This design was run with a modified .lib file in place of the original IHP SG13G2 PDK's. Gate delays, capacitances and power were changed (see the excerpt below), so these are not the results of the original IHP SG13G2. The PDK's .lef, .gds and wire RC files are unchanged.

**src/rtl/pong_sound_pkg.sv**
```systemverilog
// Shared definitions for the Pong sound sequencer: effect codes, note table
// constants and the default tick divider.
package pong_sound_pkg;

  // Codes are ordered by priority so a plain magnitude compare decides preemption.
  typedef enum logic [1:0] {
    EFF_NONE   = 2'd0,
    EFF_WALL   = 2'd1,
    EFF_PADDLE = 2'd2,
    EFF_SCORE  = 2'd3
  } effect_t;

  typedef enum logic {
    IDLE = 1'b0,
    PLAY = 1'b1
  } seq_state_t;

  localparam int unsigned DEFAULT_TICK_DIVIDE = 50000;

  localparam int unsigned SCORE_HALF0  = 47801;
  localparam int unsigned SCORE_HALF1  = 37936;
  localparam int unsigned SCORE_HALF2  = 31888;
  localparam int unsigned PADDLE_HALF0 = 56818;
  localparam int unsigned WALL_HALF0   = 113636;

  localparam logic [7:0] SCORE_DUR  = 8'd80;
  localparam logic [7:0] PADDLE_DUR = 8'd50;
  localparam logic [7:0] WALL_DUR   = 8'd30;

  function automatic logic [1:0] note_count(input effect_t eff);
    case (eff)
      EFF_SCORE:  note_count = 2'd3;
      EFF_PADDLE: note_count = 2'd1;
      EFF_WALL:   note_count = 2'd1;
      default:    note_count = 2'd0;
    endcase
  endfunction

endpackage

```
**src/rtl/ms_tick.sv**
```systemverilog
// Duration prescaler: counts 0..TickDivide-1, flags the wrap cycle with Tick.
module ms_tick
  import pong_sound_pkg::*;
#(
  parameter int unsigned TickDivide = DEFAULT_TICK_DIVIDE
) (
  input  logic Clock,
  input  logic Reset,
  input  logic Clear,
  output logic Tick
);

  localparam int unsigned CountBits = $clog2(TickDivide);
  localparam logic [CountBits-1:0] LastCount = CountBits'(TickDivide - 1);

  logic [CountBits-1:0] count;

  always_ff @(posedge Clock or negedge Reset) begin
    if (!Reset) begin
      count <= '0;
    end else if (Clear || count == LastCount) begin
      count <= '0;
    end else begin
      count <= count + 1'b1;
    end
  end

  assign Tick = (count == LastCount);

endmodule

```
**src/rtl/pong_sound_sequencer.sv**
```systemverilog
// Plays fixed tone effects for Pong events by stepping through a small note
// table and driving the tone generator's half-period input.
module pong_sound_sequencer
  import pong_sound_pkg::*;
#(
  parameter int unsigned NumberOfBits = 20,
  parameter int unsigned TickDivide   = DEFAULT_TICK_DIVIDE
) (
  input  logic                    Clock,
  input  logic                    Reset,
  input  logic                    PaddleHit,
  input  logic                    WallHit,
  input  logic                    Score,
  input  logic                    Mute,
  output logic [NumberOfBits-1:0] HalfPeriod,
  output logic                    Busy
);

  seq_state_t state_q, state_d;
  effect_t    effect_q, effect_d;
  logic [1:0] idx_q, idx_d;
  logic [7:0] remaining_q, remaining_d;
  logic [NumberOfBits-1:0] half_d;
  logic       busy_d;

  logic    tick, clear;
  effect_t ev, lk_eff;
  logic [1:0] lk_idx;
  logic [NumberOfBits-1:0] lk_half;
  logic [7:0] lk_dur;
  logic    accept, note_end, has_next;

  ms_tick #(.TickDivide(TickDivide)) u_tick (
    .Clock (Clock),
    .Reset (Reset),
    .Clear (clear),
    .Tick  (tick)
  );

  always_comb begin
    if (Score)          ev = EFF_SCORE;
    else if (PaddleHit) ev = EFF_PADDLE;
    else if (WallHit)   ev = EFF_WALL;
    else                ev = EFF_NONE;
  end

  assign accept   = !Mute && (ev != EFF_NONE) && (state_q == IDLE || ev >= effect_q);
  assign note_end = (state_q == PLAY) && tick && (remaining_q == 8'd1);
  assign has_next = (idx_q + 2'd1) < note_count(effect_q);
  // One lookup serves both a fresh effect (note 0) and the next note of the current one.
  assign lk_eff   = accept ? ev : effect_q;
  assign lk_idx   = accept ? 2'd0 : idx_q + 2'd1;

  always_comb begin
    lk_half = '0;
    lk_dur  = '0;
    case (lk_eff)
      EFF_SCORE: begin
        lk_dur = SCORE_DUR;
        case (lk_idx)
          2'd0:    lk_half = NumberOfBits'(SCORE_HALF0);
          2'd1:    lk_half = NumberOfBits'(SCORE_HALF1);
          2'd2:    lk_half = NumberOfBits'(SCORE_HALF2);
          default: lk_half = '0;
        endcase
      end
      EFF_PADDLE: begin
        lk_dur  = PADDLE_DUR;
        lk_half = NumberOfBits'(PADDLE_HALF0);
      end
      EFF_WALL: begin
        lk_dur  = WALL_DUR;
        lk_half = NumberOfBits'(WALL_HALF0);
      end
      default: begin
        lk_dur  = '0;
        lk_half = '0;
      end
    endcase
  end

  always_comb begin
    state_d     = state_q;
    effect_d    = effect_q;
    idx_d       = idx_q;
    remaining_d = remaining_q;
    half_d      = HalfPeriod;
    busy_d      = Busy;
    clear       = 1'b0;
    if (Mute || (note_end && !has_next && !accept)) begin
      state_d     = IDLE;
      effect_d    = EFF_NONE;
      idx_d       = '0;
      remaining_d = '0;
      half_d      = '0;
      busy_d      = 1'b0;
      clear       = 1'b1;
    end else if (accept || note_end) begin
      state_d     = PLAY;
      effect_d    = lk_eff;
      idx_d       = lk_idx;
      remaining_d = lk_dur;
      half_d      = lk_half;
      busy_d      = 1'b1;
      clear       = 1'b1;
    end else if (state_q == PLAY && tick) begin
      remaining_d = remaining_q - 8'd1;
    end else if (state_q == IDLE) begin
      clear = 1'b1;
    end
  end

  always_ff @(posedge Clock or negedge Reset) begin
    if (!Reset) begin
      state_q     <= IDLE;
      effect_q    <= EFF_NONE;
      idx_q       <= '0;
      remaining_q <= '0;
      HalfPeriod  <= '0;
      Busy        <= 1'b0;
    end else begin
      state_q     <= state_d;
      effect_q    <= effect_d;
      idx_q       <= idx_d;
      remaining_q <= remaining_d;
      HalfPeriod  <= half_d;
      Busy        <= busy_d;
    end
  end

endmodule

```
**config.mk**
```make
export PLATFORM = ihp-sg13g2
export DESIGN_NAME = pong_sound_sequencer
export DESIGN_NICKNAME = d
export VERILOG_FILES = /design/src/rtl/pong_sound_pkg.sv /design/src/rtl/ms_tick.sv /design/src/rtl/pong_sound_sequencer.sv
export SDC_FILE = /design/constraint.sdc
export NUM_CORES = 1
export LEC_CHECK = 0
export ABC_AREA = 1
export BUFFER_PORTS_ARGS = -buffer_cell sg13g2_buf_2
export CORE_MARGIN = 24
export CORE_UTILIZATION = 52
export DETAILED_ROUTE_END_ITERATION = 6
export LIB_FILES = /design/modified/sg13g2_stdcell_typ_1p20V_25C.lib
export MAX_ROUTING_LAYER = Metal4
export PLACE_DENSITY = 0.76
export SLEW_MARGIN = 20
export SYNTH_ARGS = -nofsm -noshare
export SYNTH_HDL_FRONTEND = slang
export SYNTH_SLANG_ARGS = --single-unit
```
**constraint.sdc**
```tcl
create_clock -name Clock -period 2.34 [get_ports Clock]
set_clock_uncertainty 0.1 [all_clocks]
set_input_delay 0.468 -clock Clock [delete_from_list [all_inputs] [get_ports Clock]]
set_output_delay 0.468 -clock Clock [all_outputs]
set_load 0.01 [all_outputs]
```
**ihp-sg13g2_excerpts/config.mk**
```make
# From ihp-sg13g2/config.mk (excerpt)
# A value set with ?= is a default, which the design's own settings replace.
export DONT_USE_CELLS += \
sg13g2_lgcp_1 \
sg13g2_sighold \
sg13g2_slgcp_1 \
sg13g2_dfrbp_2
export IO_PLACER_V ?= Metal2
export IO_PLACER_H ?= Metal3
export MIN_ROUTING_LAYER    ?= Metal2
export MAX_ROUTING_LAYER    ?= Metal5
```
**ihp-sg13g2_excerpts/tech.lef**
```lef
# From ihp-sg13g2/lef/sg13g2_tech.lef (excerpt)
LAYER Metal2
  TYPE ROUTING ;
  DIRECTION VERTICAL ;
  PITCH 0.48 ;
  WIDTH 0.20 ;
END Metal2
LAYER Metal3
  TYPE ROUTING ;
  DIRECTION HORIZONTAL ;
  PITCH 0.42 ;
  WIDTH 0.20 ;
END Metal3
LAYER Metal4
  TYPE ROUTING ;
  DIRECTION VERTICAL ;
  PITCH 0.48 ;
  WIDTH 0.20 ;
END Metal4
LAYER Metal5
  TYPE ROUTING ;
  DIRECTION HORIZONTAL ;
  PITCH 0.42 ;
  WIDTH 0.20 ;
END Metal5
# From ihp-sg13g2/lef/sg13g2_stdcell.lef (excerpt)
SITE CoreSite
  CLASS CORE ;
  SIZE 0.48 BY 3.78 ;
END CoreSite
```
**ihp-sg13g2_excerpts/setRC.tcl**
```tcl
# From ihp-sg13g2/setRC.tcl (excerpt)
# kohm/um and pF/um, for estimates until the routed wires are extracted.
set_layer_rc -layer Metal2 -resistance 2.53519E-03 -capacitance 1.69121E-04
set_layer_rc -layer Metal3 -resistance 1.54329E-03 -capacitance 1.82832E-04
set_layer_rc -layer Metal4 -resistance 6.31424E-04 -capacitance 1.66454E-04
set_layer_rc -layer Metal5 -resistance 6.84051E-04 -capacitance 8.57431E-05
set_wire_rc -signal -resistance 2.07259E-03 -capacitance 1.73072E-04
set_wire_rc -clock -resistance 2.48603E-03 -capacitance 1.44812E-04
```
**ihp-sg13g2_excerpts/modified/cells.lib**
```liberty
/* modified .lib (not the original values) */
/* An excerpt, not the whole library; the values are the modified ones that the flow read. It holds,
   for a selection of cell families, the type with the most total area after synthesis of the first
   run. It also covers part of the worst setup path after synthesis of the first run. Delay tables
   are given for some arcs of that path, cut to the rows and columns near its slews and loads. Of an
   arc's conditions, only those that set its delay on the path are kept. Further tables are
   examples, with their first few index points only. Other cells, attributes and tables are omitted.
   */
/* /design/modified/sg13g2_stdcell_typ_1p20V_25C.lib (modified) */
library (sg13g2_stdcell_typ_1p20V_25C) {
  delay_model : table_lookup;
  capacitive_load_unit (1,pf);
  leakage_power_unit : "1pW";
  time_unit : "1ns";
  voltage_unit : "1V";
  nom_voltage : 1.2;
  power_lut_template (POWER_7x7ds1) {
    variable_1 : input_transition_time;
    variable_2 : total_output_net_capacitance;
  }
  lu_table_template (TIMING_DELAY_7x7ds1) {
    variable_1 : input_net_transition;
    variable_2 : total_output_net_capacitance;
  }
  power_lut_template (passive_POWER_7x1ds1) {
    variable_1 : input_transition_time;
  }
  cell (sg13g2_a21oi_1) {
    area : 9.072;
    cell_leakage_power : 105.319;
    pin (Y) {
      direction : "output";
      function : "!((A1*A2)+B1)";
      max_capacitance : 0.3;
    }
    pin (A1) {
      direction : "input";
      capacitance : 0.00286322;
    }
    pin (A2) {
      direction : "input";
      capacitance : 0.00289702;
    }
    pin (B1) {
      direction : "input";
      capacitance : 0.00273438;
    }
  }
  cell (sg13g2_a21oi_2) {
    area : 14.5152;
    pin (Y) {
      direction : "output";
      function : "!((A1*A2)+B1)";
      max_capacitance : 0.6;
      timing () {
        related_pin : "B1";
        timing_sense : negative_unate;
        timing_type : combinational;
        when : "(A1 * !A2)";
        cell_rise (TIMING_DELAY_7x7ds1) {
          index_1 ("0.0186, 0.0966, 0.174, 0.3294");
          index_2 ("0.001, 0.0468");
          values ( \
            "0.0643187, 0.283517", \
            "0.105687, 0.339894", \
            "0.12987, 0.394136", \
            "0.162762, 0.489421" \
          );
        }
      }
    }
    pin (A1) {
      direction : "input";
      capacitance : 0.00552239;
    }
    pin (A2) {
      direction : "input";
      capacitance : 0.00577627;
    }
    pin (B1) {
      direction : "input";
      capacitance : 0.0053581;
    }
  }
  cell (sg13g2_and3_1) {
    area : 12.7008;
    cell_leakage_power : 118.796;
    pin (X) {
      direction : "output";
      function : "(A*B*C)";
      max_capacitance : 0.3;
      timing () {
        related_pin : "A";
        timing_sense : positive_unate;
        timing_type : combinational;
        cell_rise (TIMING_DELAY_7x7ds1) {
          index_1 ("0.0186, 0.0966, 0.174");
          index_2 ("0.001, 0.0234, 0.039");
          values ( \
            "0.0943954, 0.173783, 0.219945", \
            "0.127785, 0.207709, 0.254172", \
            "0.152091, 0.233627, 0.280114" \
          );
        }
      }
    }
    pin (A) {
      direction : "input";
      capacitance : 0.00240893;
    }
    pin (B) {
      direction : "input";
      capacitance : 0.00238869;
    }
    pin (C) {
      direction : "input";
      capacitance : 0.00239636;
    }
  }
  cell (sg13g2_buf_1) {
    area : 7.2576;
    cell_leakage_power : 67.2934;
    pin (X) {
      direction : "output";
      function : "A";
      max_capacitance : 0.3;
    }
    pin (A) {
      direction : "input";
      capacitance : 0.00239919;
    }
  }
  cell (sg13g2_buf_16) {
    area : 45.36;
    pin (X) {
      direction : "output";
      function : "A";
      max_capacitance : 4.8;
      timing () {
        related_pin : "A";
        timing_sense : positive_unate;
        timing_type : combinational;
        cell_fall (TIMING_DELAY_7x7ds1) {
          index_1 ("0.0186, 0.0966");
          index_2 ("0.001, 0.3744");
          values ( \
            "0.120565, 0.24746", \
            "0.1913, 0.320666" \
          );
        }
      }
    }
    pin (A) {
      direction : "input";
      capacitance : 0.0180729;
    }
  }
  cell (sg13g2_dfrbpq_1) {
    area : 48.9888;
    cell_leakage_power : 316.52;
    pin (Q) {
      direction : "output";
      function : "IQ";
      max_capacitance : 0.3;
      timing () {
        related_pin : "CLK";
        timing_sense : non_unate;
        timing_type : rising_edge;
        cell_rise (TIMING_DELAY_7x7ds1) {
          index_1 ("0.0186, 0.0966");
          index_2 ("0.001, 0.0234");
          values ( \
            "0.179759, 0.254789", \
            "0.222965, 0.298657" \
          );
        }
      }
    }
    pin (CLK) {
      direction : "input";
      capacitance : 0.00246502;
      internal_power () {
        rise_power (passive_POWER_7x1ds1) {
          index_1 ("0.0186, 0.0966");
          values ( \
            "0.0127038, 0.0122596" \
          );
        }
      }
    }
    pin (D) {
      direction : "input";
      capacitance : 0.00126346;
    }
    pin (RESET_B) {
      direction : "input";
      capacitance : 0.00452713;
    }
    ff (IQ,IQN) {
      clear : "RESET_B'";
      clocked_on : "CLK";
      next_state : "D";
    }
  }
  cell (sg13g2_inv_1) {
    area : 5.4432;
    cell_leakage_power : 53.5527;
    pin (Y) {
      direction : "output";
      function : "!(A)";
      max_capacitance : 0.3;
    }
    pin (A) {
      direction : "input";
      capacitance : 0.00367034;
    }
  }
  cell (sg13g2_inv_2) {
    area : 7.2576;
    pin (Y) {
      direction : "output";
      function : "!(A)";
      max_capacitance : 0.6;
      timing () {
        related_pin : "A";
        timing_sense : negative_unate;
        timing_type : combinational;
        cell_rise (TIMING_DELAY_7x7ds1) {
          index_1 ("0.0186, 0.0966, 0.174");
          index_2 ("0.001, 0.0468");
          values ( \
            "0.0318296, 0.150058", \
            "0.059921, 0.225554", \
            "0.0735612, 0.284987" \
          );
        }
      }
    }
    pin (A) {
      direction : "input";
      capacitance : 0.00726385;
    }
  }
  cell (sg13g2_nand2_1) {
    area : 7.2576;
    cell_leakage_power : 71.4961;
    pin (Y) {
      direction : "output";
      function : "!(A*B)";
      max_capacitance : 0.3;
    }
    pin (A) {
      direction : "input";
      capacitance : 0.00279935;
    }
    pin (B) {
      direction : "input";
      capacitance : 0.00288878;
    }
  }
  cell (sg13g2_nand3_1) {
    area : 9.072;
    pin (Y) {
      direction : "output";
      function : "!(A*B*C)";
      max_capacitance : 0.3;
      timing () {
        related_pin : "A";
        timing_sense : negative_unate;
        timing_type : combinational;
        cell_fall (TIMING_DELAY_7x7ds1) {
          index_1 ("0.0186, 0.0966, 0.174");
          index_2 ("0.001, 0.0234");
          values ( \
            "0.0755589, 0.310018", \
            "0.119403, 0.373379", \
            "0.147289, 0.434006" \
          );
        }
      }
    }
    pin (A) {
      direction : "input";
      capacitance : 0.00279338;
    }
    pin (B) {
      direction : "input";
      capacitance : 0.00291921;
    }
    pin (C) {
      direction : "input";
      capacitance : 0.00288979;
    }
  }
  cell (sg13g2_nor2_1) {
    area : 7.2576;
    cell_leakage_power : 58.0465;
    pin (Y) {
      direction : "output";
      function : "!(A+B)";
      max_capacitance : 0.3;
      internal_power () {
        related_pin : "B";
        rise_power (POWER_7x7ds1) {
          index_1 ("0.0186, 0.0966, 0.174");
          index_2 ("0.001, 0.0234, 0.039");
          values ( \
            "0.00249055, 0.00295639, 0.00295918", \
            "0.00239755, 0.00267397, 0.00271358", \
            "0.00256935, 0.00264931, 0.00267054" \
          );
        }
      }
    }
    pin (A) {
      direction : "input";
      capacitance : 0.00316231;
    }
    pin (B) {
      direction : "input";
      capacitance : 0.00303582;
    }
  }
  cell (sg13g2_nor3_2) {
    area : 16.3296;
    pin (Y) {
      direction : "output";
      function : "!(A+B+C)";
      max_capacitance : 0.6;
      timing () {
        related_pin : "C";
        timing_sense : negative_unate;
        timing_type : combinational;
        cell_fall (TIMING_DELAY_7x7ds1) {
          index_1 ("0.0186, 0.0966, 0.174");
          index_2 ("0.001, 0.0468");
          values ( \
            "0.0319971, 0.109557", \
            "0.0633501, 0.177333", \
            "0.0794103, 0.228048" \
          );
        }
      }
    }
    pin (A) {
      direction : "input";
      capacitance : 0.00599008;
    }
    pin (B) {
      direction : "input";
      capacitance : 0.00598187;
    }
    pin (C) {
      direction : "input";
      capacitance : 0.00579472;
    }
  }
  cell (sg13g2_o21ai_1) {
    area : 9.072;
    cell_leakage_power : 126.64;
    pin (Y) {
      direction : "output";
      function : "!((A1+A2)*B1)";
      max_capacitance : 0.3;
      timing () {
        related_pin : "A1";
        timing_sense : negative_unate;
        timing_type : combinational;
        cell_rise (TIMING_DELAY_7x7ds1) {
          index_1 ("0.0186, 0.0966, 0.174");
          index_2 ("0.001, 0.0234");
          values ( \
            "0.0915729, 0.306369", \
            "0.130627, 0.350764", \
            "0.156021, 0.388758" \
          );
        }
      }
      internal_power () {
        related_pin : "B1";
        rise_power (POWER_7x7ds1) {
          index_1 ("0.0186, 0.0966");
          index_2 ("0.001, 0.0234, 0.039");
          values ( \
            "0.00112199, 0.00146223, 0.00145718", \
            "0.00102038, 0.00130586, 0.00133168" \
          );
        }
      }
    }
    pin (A1) {
      direction : "input";
      capacitance : 0.00289953;
    }
    pin (A2) {
      direction : "input";
      capacitance : 0.00287292;
    }
    pin (B1) {
      direction : "input";
      capacitance : 0.00276028;
    }
  }
  cell (sg13g2_or2_2) {
    area : 10.8864;
    cell_leakage_power : 104.234;
    pin (X) {
      direction : "output";
      function : "(A+B)";
      max_capacitance : 0.6;
      timing () {
        related_pin : "A";
        timing_sense : positive_unate;
        timing_type : combinational;
        cell_rise (TIMING_DELAY_7x7ds1) {
          index_1 ("0.0186, 0.0966");
          index_2 ("0.001, 0.0468, 0.078");
          values ( \
            "0.0758982, 0.157533, 0.207299", \
            "0.123259, 0.20577, 0.255516" \
          );
        }
      }
    }
    pin (A) {
      direction : "input";
      capacitance : 0.00230872;
    }
    pin (B) {
      direction : "input";
      capacitance : 0.00214661;
    }
  }
  cell (sg13g2_tielo) {
    area : 7.2576;
    cell_leakage_power : 43.9645;
    pin (L_LO) {
      direction : "output";
      function : "0";
    }
  }
  cell (sg13g2_xnor2_1) {
    area : 14.5152;
    cell_leakage_power : 124.651;
    pin (Y) {
      direction : "output";
      function : "!(A^B)";
      max_capacitance : 0.3;
      timing () {
        related_pin : "A";
        timing_sense : non_unate;
        timing_type : combinational;
        cell_rise (TIMING_DELAY_7x7ds1) {
          index_1 ("0.0186, 0.0966");
          index_2 ("0.001, 0.0234");
          values ( \
            "0.0870338, 0.298264", \
            "0.1311, 0.349733" \
          );
        }
      }
    }
    pin (A) {
      direction : "input";
      capacitance : 0.00697102;
    }
    pin (B) {
      direction : "input";
      capacitance : 0.0063095;
    }
  }
}
```
(results with the modified .lib)
# == The excerpt's cells in the synthesized netlist of the first run ==
# synth_cells_by_type
cell,n,area_um2
dfrbpq_1,41,2008.5
nor2_1,40,290.3
o21ai_1,23,208.7
nand2_1,25,181.4
nor3_2,10,163.3
inv_1,26,141.5
and3_1,10,127.0
xnor2_1,6,87.1
a21oi_1,9,81.6
nand3_1,8,72.6
buf_1,8,58.1
buf_16,1,45.4
a21oi_2,1,14.5
inv_2,2,14.5
or2_2,1,10.9
tielo,1,7.3
other types (14),51,522.5
all cells,263,4035.2

# == Slew, load and delay along the worst setup path after synthesis of the first run ==
# No wires, ideal clock.
# synth_launch
path_type,input-to-reg
input_arrival_ns,0.4680
# synth_path_arcs
cell,arc,edge_in_out,in_slew_ns,fanout,load_pF,cell_delay_ns
inv_2,A to Y,fall to rise,0.0000,1,0.0028,0.0294
nand3_1,A to Y,rise to fall,0.0178,1,0.0052,0.1193
a21oi_2,B1 to Y,fall to rise,0.1296,2,0.0090,0.1592
nor3_2,C to Y,rise to fall,0.1279,9,0.0322,0.1571
nor3_2,B to Y,fall to rise,0.1459,9,0.0283,0.3325
nand2_2,A to Y,rise to fall,0.3163,2,0.0086,0.1812
nor2_2,B to Y,fall to rise,0.1417,3,0.0199,0.1976
inv_4,A to Y,rise to fall,0.1702,4,0.0266,0.1246
buf_16,A to X,fall to fall,0.0905,10,0.0567,0.2050
nor3_2,C to Y,fall to rise,0.0550,1,0.0012,0.0851
# synth_capture
arrival_ns,2.0591
required_ns,2.0853
setup_slack_ns,0.0262

(results with the modified .lib)
==> reports/qor.csv, run 1 <==
metric,value,unit
finalHoldViolCount,0,
synth_seq_area_share,49.8,%
place_hpwl,5.28,mm
yosys.area.top_type,dfrbpq_1,
grt_pass1_wl,11.0,mm
clockBufferDepth,2,
first_global_vias,1943,
syn_to_final_growth,19.1,%
clock-sinks,41,
dp_slack,-0.256,ns
syn_inst,263,
hold_class,reg -> reg,
finalPower,1.58,mW
cts_tree,built,
timing.hold.ws,0.246,ns
final_util,65.8,%
die-height,136,µm
grt_overflow,0,
rsz0062_at_grt,yes,
yosysWarnings,1,
drv_fanout,0,
cts_max_level,3,
cts_buffers,9,
rows,22,
viasPerCell,5.62,
start_kind,flip-flop,
path_clk_slew,0.09,ns
drt-total-wl,6.99,mm
maxCapViolations,0,
pin_count,27,
netlist.area_leader.share,49.8,%
leakagePower,133,nW
start_util,55.2,%
antenna_found_initial,0,
drive_above_1_share,27.7,%
status,"complete, no violations",
fmax,0.444,GHz
endpoint_kind,flip-flop,
ir_worst_vdd,2.90,mV
vias,1887,
routedWlPerCell,20.8,µm
ant_nets,0,
synth_area,4040,µm²
worst_slack,0.0883,ns
setup_viol,0,
synth_cell_types,30,
avgSynthCellArea,15.3,µm²
cts_root_buffer,buf_4,
grt_use_total,7.35,%
grt_start_max_net_pins,9,
metal4WireLength,122,µm
crit_arrival,2.46,ns
fp.coreArea,7300,µm²
fin_nets,337,
portBuffers,23,
first_pass_iters,4,
crit_type,reg -> reg,
drv_slew,0,
p_per_area,328,nW/µm²
fin_crit,2.25,ns
synthTopCellsByArea,"dfrbpq_1 (50%), nor2_1 (7.2%), o21ai_1 (5.2%), nand2_1 (4.5%), nor3_2 (4.0%)",
die_area,18500,µm²
clk_latency,0.49,ns
die_w,136,µm
drtIter0Drc,100,
post-route-drc-count,0,
cp.required,2.55,ns
wl_metal2,3.62,mm
ys_ff_latch,41,
hold_buffers,0,
route.metal3.wl,3.25,mm
tap_cells,0,
cp_max_fo,3,
timing.final.crit_share,96.2,%
gp_congestion,0.581,
antenna_cells,0,
relSlewSlack,81.1,%
worst_pin_slew,0.475,ns
==> cell usage after synthesis <==
cell and count:
xnor2_1 6, nand2_1 25, nor2b_1 7, and3_1 10, nor3_1 9, tielo 1
dfrbpq_1 41, buf_1 8, nor2_1 40, a21oi_2 1, or2_1 1, nor4_1 5
nor3_2 10, nand2_2 2, o21ai_1 23, or2_2 1, inv_1 26, buf_2 2
and2_1 10, inv_2 2, a21oi_1 9, xor2_1 1, and4_1 2, inv_4 1
buf_8 1, buf_16 1, nor2_2 6, a22oi_1 2, nand2b_1 2, nand3_1 8
==> layer usage <==
layer,track usage [%],part of all wire [%],up-vias
Metal4,0,1.7,0
Metal5,-,0,-
Metal1,-,-,1023
Metal3,9.26,46,23
Metal2,12.2,52,841
==> kinds of logic (layout without fill, tap and decap cells) <==
family	count (synthesis)	in the layout	synth area share (%)
DFF	41	41	49.8
xor gates and xnor gates	7	7	2.52
other	1	3	0.180
AOI/OAI and AO/OA	35	35	8.09
and+or+nand+nor	138	138	31.7
buffers and inverters	41	112	7.73
==> area by class of cell <==
class	instances	area [µm²]
fillers	378	2500
tie cells	3	21.8
repair buffers	67	601
flip-flops and latches	41	2010
multi-input cells	180	1800
inverters	29	174
clock buffers	16	194
==> power by group <==
group / switching (mW) / internal (mW) / total [mW]
clock: 0.157 / 0.120 / 0.277
sequential: 0.0164 / 1.13 / 1.14
combinational: 0.0989 / 0.0565 / 0.155
==> timing repair <==
item                       4_1_cts  5_1_grt
setup endpoints to repair        0       20
setup buffers                    0        3
resized for setup                0       30
==> metrics by stage <==
| stage | instances | cell area, µm² | TNS (ns) |
|---|---|---|---|
| 2_1_floorplan | 265 | 4050 | 0 |
| 3_3_place_gp | 317 | 4440 | -2.83 |
| 3_5_place_dp | 317 | 4440 | -4.65 |
| 4_1_cts | 333 | 4630 | 0 |
| 5_1_grt | 336 | 4800 | -0.328 |
| 6_report | 336 | 4800 | 0 |
==> state kept, by name, indices dropped and copies added, names as in the netlist <==
name,flops
effect_q,2
HalfPeriod,12
state_q,1
idx_q,2
remaining_q,8
u_tick.count,16
==> layout by cell type (no fill, tap or decap), types with 11 or more instances in the layout <==
cell and n:
o21ai_1 23, nand2_1 19, inv_1 24, dfrbpq_1 38, buf_1 36, nor3_2 11, nor2_1 34, buf_2 34
nor2_2 12
==> final timing paths <==
| check | slack [ns] | cells past startpoint | endpoint | start |
|---|---|---|---|---|
| worst min-delay path | 0.25 | 1 | u_tick.count[0]$_DFF_PN0_ | u_tick.count[0]$_DFF_PN0_ |
| max in group asynchronous | 1.30 | 2 | u_tick.count[12]$_DFF_PN0_ | Reset |
| worst min register to register | 0.25 | 1 | u_tick.count[0]$_DFF_PN0_ | u_tick.count[0]$_DFF_PN0_ |
| worst max-delay path | 0.09 | 12 | idx_q[0]$_DFFE_PN0P_ | effect_q[0]$_DFFE_PN0P_ |
| min in group asynchronous | 0.26 | 1 | HalfPeriod[2]$_DFFE_PN0P_ | Reset |
| worst max register to register | 0.09 | 12 | idx_q[0]$_DFFE_PN0P_ | effect_q[0]$_DFFE_PN0P_ |
==> critical path, cell delays in order, from the launching register on <==
cell      delay (ns)
dfrbpq_2        0.27
inv_4           0.05
a21oi_2         0.10
buf_1           0.17
o21ai_1         0.12
nor2b_1         0.08
and3_1          0.10
nor2_1          0.20
buf_2           0.29
nand2_1         0.17
inv_1           0.12
nand2_1         0.15
o21ai_1         0.13
No activity file was read; power rests on OpenSTA's default activity.
==> run 2: changes to the inputs <==
Settings changed: BUFFER_PORTS_ARGS -buffer_cell sg13g2_buf_2 to -buffer_cell sg13g2_buf_1.
(results with the modified .lib)
==> reports/qor.csv, run 2 (synthesis results as in run 1) <==
metric,value,unit
dp_slack,-0.394,ns
largest_register_ffs,16,
relSlewSlack,80.8,%
cp_max_fo,8,
setup_viol,0,
cp-endpoint,u_tick.count[2]$_DFF_PN0_,
finalHoldViolCount,0,
multi_input_area,1790,µm²
drtIter0Drc,133,
final_common_cell,buf_1,
maxCapViolations,0,
grt_use_total,7.51,%
fin_nets,348,
mostFrequentLayoutCells,"buf_1 (67), dfrbpq_1 (39), nor2_1 (33)",
gp_congestion,0.588,
viasPerCell,5.74,
cts_root_buffer,buf_4,
cp-startpoint,state_q$_DFFE_PN0P_,
start_util,55.2,%
ir_worst_vdd,3.05,mV
cts_tree,built,
p_int,1.31,mW
fmax,0.428,GHz
first_pass_iters,4,
grt_overflow,0,
tap_cells,0,
portBuffers,23,
crit_arrival,2.57,ns
grt_start_max_net_pins,9,
status,"complete, no violations",
drt-total-wl,7.45,mm
timing.final.crit_share,99.9,%
clk_latency,0.49,ns
timing.rr.end,u_tick.count[2]$_DFF_PN0_,
hold_class,reg -> reg,
cp.required,2.57,ns
worst_slack,0.00176,ns
cts_max_level,3,
die_area,18500,µm²
grt_pass1_wl,11.3,mm
clockBufferDepth,2,
p_comb_share,10.6,%
fp.coreArea,7300,µm²
leakagePower,127,nW
fin_crit,2.34,ns
antenna_cells,0,
worst-r2r-cell-count,10,
r2r_start,state_q$_DFFE_PN0P_,
reg.largest.list,"u_tick.count x16, HalfPeriod x12, remaining_q x8",
wl_metal2,3.88,mm
worst_pin_slew,0.481,ns
post-route-drc-count,0,
antenna_found_initial,0,
regArea,2010,µm²
routedWlPerCell,21.5,µm
clkPwrFrac,17.4,%
finalSetupTns,0,ns
metal4WireLength,307,µm
regMostFlops,u_tick.count,
route.metal3.wl,3.26,mm
die_w,136,µm
endpoint_kind,flip-flop,
drive_above_1_share,20.5,%
num-fill-cells,366,
vias,1992,
rsz0062_at_grt,yes,
start_kind,flip-flop,
seqPwrFrac,72.1,%
die-height,136,µm
finalPower,1.58,mW
pin_count,27,
cts_buffers,9,
p_per_area,322,nW/µm²
place_hpwl,5.55,mm
path_clk_slew,0.09,ns
syn_to_final_growth,22.0,%
clock-sinks,41,
first_global_vias,2038,
drv_slew,0,
drv_fanout,0,
worst-r2r-setup-slack,0.002,ns
ant_nets,0,
p_switching,0.277,mW
rows,22,
crit_type,reg -> reg,
p_sw_share,17.5,%
## run 2: cell count changes in the layout (fill, tap and decap cells not counted), sizes merged
| cell | change |
|---|---|
| buf | +11 |
## run 2: per-stage QoR
stage / utilization, % / cell area, µm² / hold slack, ns / instances
after global routing: 67.4 / 4920 / 0.342 / 347
after floorplan: - / 4050 / 0.222 / 265
final: 67.4 / 4920 / 0.302 / 347
after global placement: 61.3 / 4470 / 0.275 / 324
after CTS: 63.9 / 4670 / 0.302 / 340
after detailed placement: 61.3 / 4470 / 0.272 / 324
## run 2: layout make-up
type	instances	share of cell area [%]
clock buffers	16	3.94
repair buffers	78	14.8
multi-input cells	180	36.4
tie cells	3	0.442
flip-flops and latches	41	40.9
inverters	29	3.46
## run 2: worst min path at each step
stage                          startpoint                         end  depth (start not counted)
2_1_floorplan   u_tick.count[0]$_DFF_PN0_   u_tick.count[0]$_DFF_PN0_                          1
3_3_place_gp   remaining_q[4]$_DFFE_PN0P_  remaining_q[4]$_DFFE_PN0P_                          2
3_5_place_dp   remaining_q[6]$_DFFE_PN0P_  remaining_q[6]$_DFFE_PN0P_                          2
4_1_cts        remaining_q[6]$_DFFE_PN0P_  remaining_q[6]$_DFFE_PN0P_                          2
5_1_grt        HalfPeriod[10]$_DFFE_PN0P_  HalfPeriod[10]$_DFFE_PN0P_                          2
6_report       remaining_q[6]$_DFFE_PN0P_  remaining_q[6]$_DFFE_PN0P_                          2
## run 2: power by group through the flow
| stage | clock [mW] | sequential [mW] | combinational (mW) |
|---|---|---|---|
| 2_1_floorplan | 0 | 1.17 | 0.0842 |
| 3_3_place_gp | 0 | 1.17 | 0.142 |
| 3_5_place_dp | 0 | 1.17 | 0.145 |
| 4_1_cts | 0.284 | 1.14 | 0.146 |
| 5_1_grt | 0.313 | 1.14 | 0.185 |
| 6_report | 0.275 | 1.14 | 0.168 |
## run 2: per-layer routing
metal | track usage, % | share of wire, %
Metal5 | - | 0
Metal4 | 0 | 4.1
Metal3 | 8.98 | 44
Metal2 | 13.1 | 52
## run 2: timing repair
action / 4_1_cts / 5_1_grt
endpoints found under the setup margin: 0 / 20
hold buffers: 0 / 0
setup buffers: 0 / 7
gates resized for setup: 0 / 34
## run 2: worst max-delay path, stage by stage, from the launching register on
cell      delay (ns)
dfrbpq_1        0.24
nand3_1         0.16
a21oi_2         0.17
nor3_2          0.20
buf_1           0.23
nor3_2          0.20
nand2_2         0.18
nor2_2          0.19
inv_4           0.17
buf_8           0.23
nor3_2          0.10
==> run 3: changes to the inputs <==
Settings changed: REMOVE_ABC_BUFFERS from default to 1.
(results with the modified .lib)
==> reports/qor.csv, run 3 (synthesis results as in run 1) <==
metric,value,unit
cts_tree,built,
first_pass_iters,4,
dp.cells,315,
grt_start_max_net_pins,9,
worstHoldPathCells,1,
worst_pin_slew,0.457,ns
clockBufferDepth,2,
regMostFlops,u_tick.count,
reg.largest.list,"u_tick.count x16, HalfPeriod x12, remaining_q x8",
hold_class,reg -> reg,
fin_crit,2.27,ns
die-height,136,µm
drv_fanout,0,
syn_to_final_growth,18.6,%
drv_slew,0,
viasPerCell,5.63,
metal4_usage,0.481,%
mostFrequentLayoutCells,"buf_1 (61), dfrbpq_1 (38), nor2_1 (32)",
tap_cells,0,
dp_slack,-0.404,ns
portBuffers,23,
first_global_vias,1975,
postPlaceCellArea,4440,µm²
final_area,4790,µm²
cts_root_buffer,buf_4,
crit_type,reg -> reg,
crit_arrival,2.50,ns
grt-busiest-layer,Metal2,
timing.final.crit_share,97.0,%
setup_viol,0,
worst-r2r-setup-slack,0.07,ns
antenna_cells,0,
die_w,136,µm
grt_pass1_wl,11.2,mm
drive_above_1_share,20.4,%
ant_nets,0,
drtIter0Drc,138,
worst-r2r-cell-count,9,
final_common_cell,buf_1,
rsz0062_at_grt,yes,
relSlewSlack,81.8,%
routedWlPerCell,20.9,µm
cts_max_level,3,
leakagePower,135,nW
clk_latency,0.50,ns
cts_buffers,9,
vias,1903,
r2r_start,effect_q[1]$_DFFE_PN0P_,
min_to,u_tick.count[0]$_DFF_PN0_,
drt-total-wl,7.06,mm
place_hpwl,5.37,mm
die_area,18500,µm²
metal2_usage,12.4,%
cp.required,2.57,ns
clock-sinks,41,
pin_count,27,
timing.rr.end,remaining_q[1]$_DFFE_PN0P_,
p_per_area,329,nW/µm²
fin_nets,339,
rows,22,
endpoint_kind,flip-flop,
fp.coreArea,7300,µm²
final_cell_count_no_fill,338,
ir_worst_vdd,2.92,mV
fmax,0.440,GHz
gp_congestion,0.612,
num-fill-cells,365,
grt_overflow,0,
maxCapViolations,0,
antenna_found_initial,0,
worst_slack,0.0694,ns
start_util,55.2,%
cp_max_fo,8,
largest_register_ffs,16,
finalHoldViolCount,0,
use_metal3,9.22,%
path_clk_slew,0.09,ns
hold_start,u_tick.count[0]$_DFF_PN0_,
grt_use_total,7.54,%
status,"complete, no violations",
start_kind,flip-flop,
post-route-drc-count,0,
## run 3: cell type report
| class | count | area, µm² | area share, % |
|---|---|---|---|
| flip-flops and latches | 41 | 2010 | 42.1 |
| clock buffers | 16 | 194 | 4.06 |
| multi-input cells | 180 | 1780 | 37.2 |
| repair buffers | 69 | 602 | 12.6 |
| tie cells | 3 | 21.8 | 0.455 |
| inverters | 29 | 174 | 3.64 |
## run 3: worst max-delay path by stage
| stage | from | end | slack, ns | cells past startpoint |
|---|---|---|---|---|
| global placement | Score | remaining_q[1]$_DFFE_PN0P_ | -0.25 | 12 |
| detailed placement | Score | remaining_q[1]$_DFFE_PN0P_ | -0.40 | 12 |
| floorplan | Score | remaining_q[2]$_DFFE_PN0P_ | -0.13 | 9 |
| global route | effect_q[1]$_DFFE_PN0P_ | remaining_q[1]$_DFFE_PN0P_ | -0.09 | 9 |
| finish | effect_q[1]$_DFFE_PN0P_ | remaining_q[1]$_DFFE_PN0P_ | 0.07 | 9 |
| CTS | state_q$_DFFE_PN0P_ | remaining_q[1]$_DFFE_PN0P_ | 0.01 | 10 |
## run 3: what timing repair did
item | CTS | global route
hold buffers | 0 | 0
resized for setup | 1 | 23
pin swaps | 3 | 9
setup buffers | 1 | 6
endpoints found under the setup margin | 1 | 18
## run 3: worst max-delay path: stages, from the launching register on
cell and delay [ns]:
dfrbpq_2 0.25, nand3_1 0.09, a21oi_2 0.08, nor3_2 0.39, buf_1 0.31, nor2_2 0.11
buf_8 0.19, nor2_2 0.17, o21ai_1 0.25, a21oi_1 0.17
## run 3: per-layer routing
layer | vias to the layer above | routed length, µm | share of wire, %
Metal1 | 1028 | - | -
Metal2 | 835 | 3570 | 50
Metal3 | 40 | 3270 | 46
Metal4 | 0 | 223 | 3.2
Metal5 | - | 0 | 0
## run 3: report_power, final
part	internal, mW	switching [mW]
clock	0.120	0.159
sequential	1.13	0.0178
combinational	0.0534	0.0999
## run 3: through the flow
step | hold slack (ns) | power (mW) | TNS (ns) | utilization (%)
final | 0.282 | 1.58 | 0 | 65.5
after global routing | 0.302 | 1.63 | -0.198 | 65.5
after CTS | 0.282 | 1.57 | 0 | 63.6
after detailed placement | 0.251 | 1.31 | -6.30 | 60.8
after global placement | 0.244 | 1.31 | -4.17 | 60.8
after floorplan | 0.226 | 1.25 | -0.616 | -
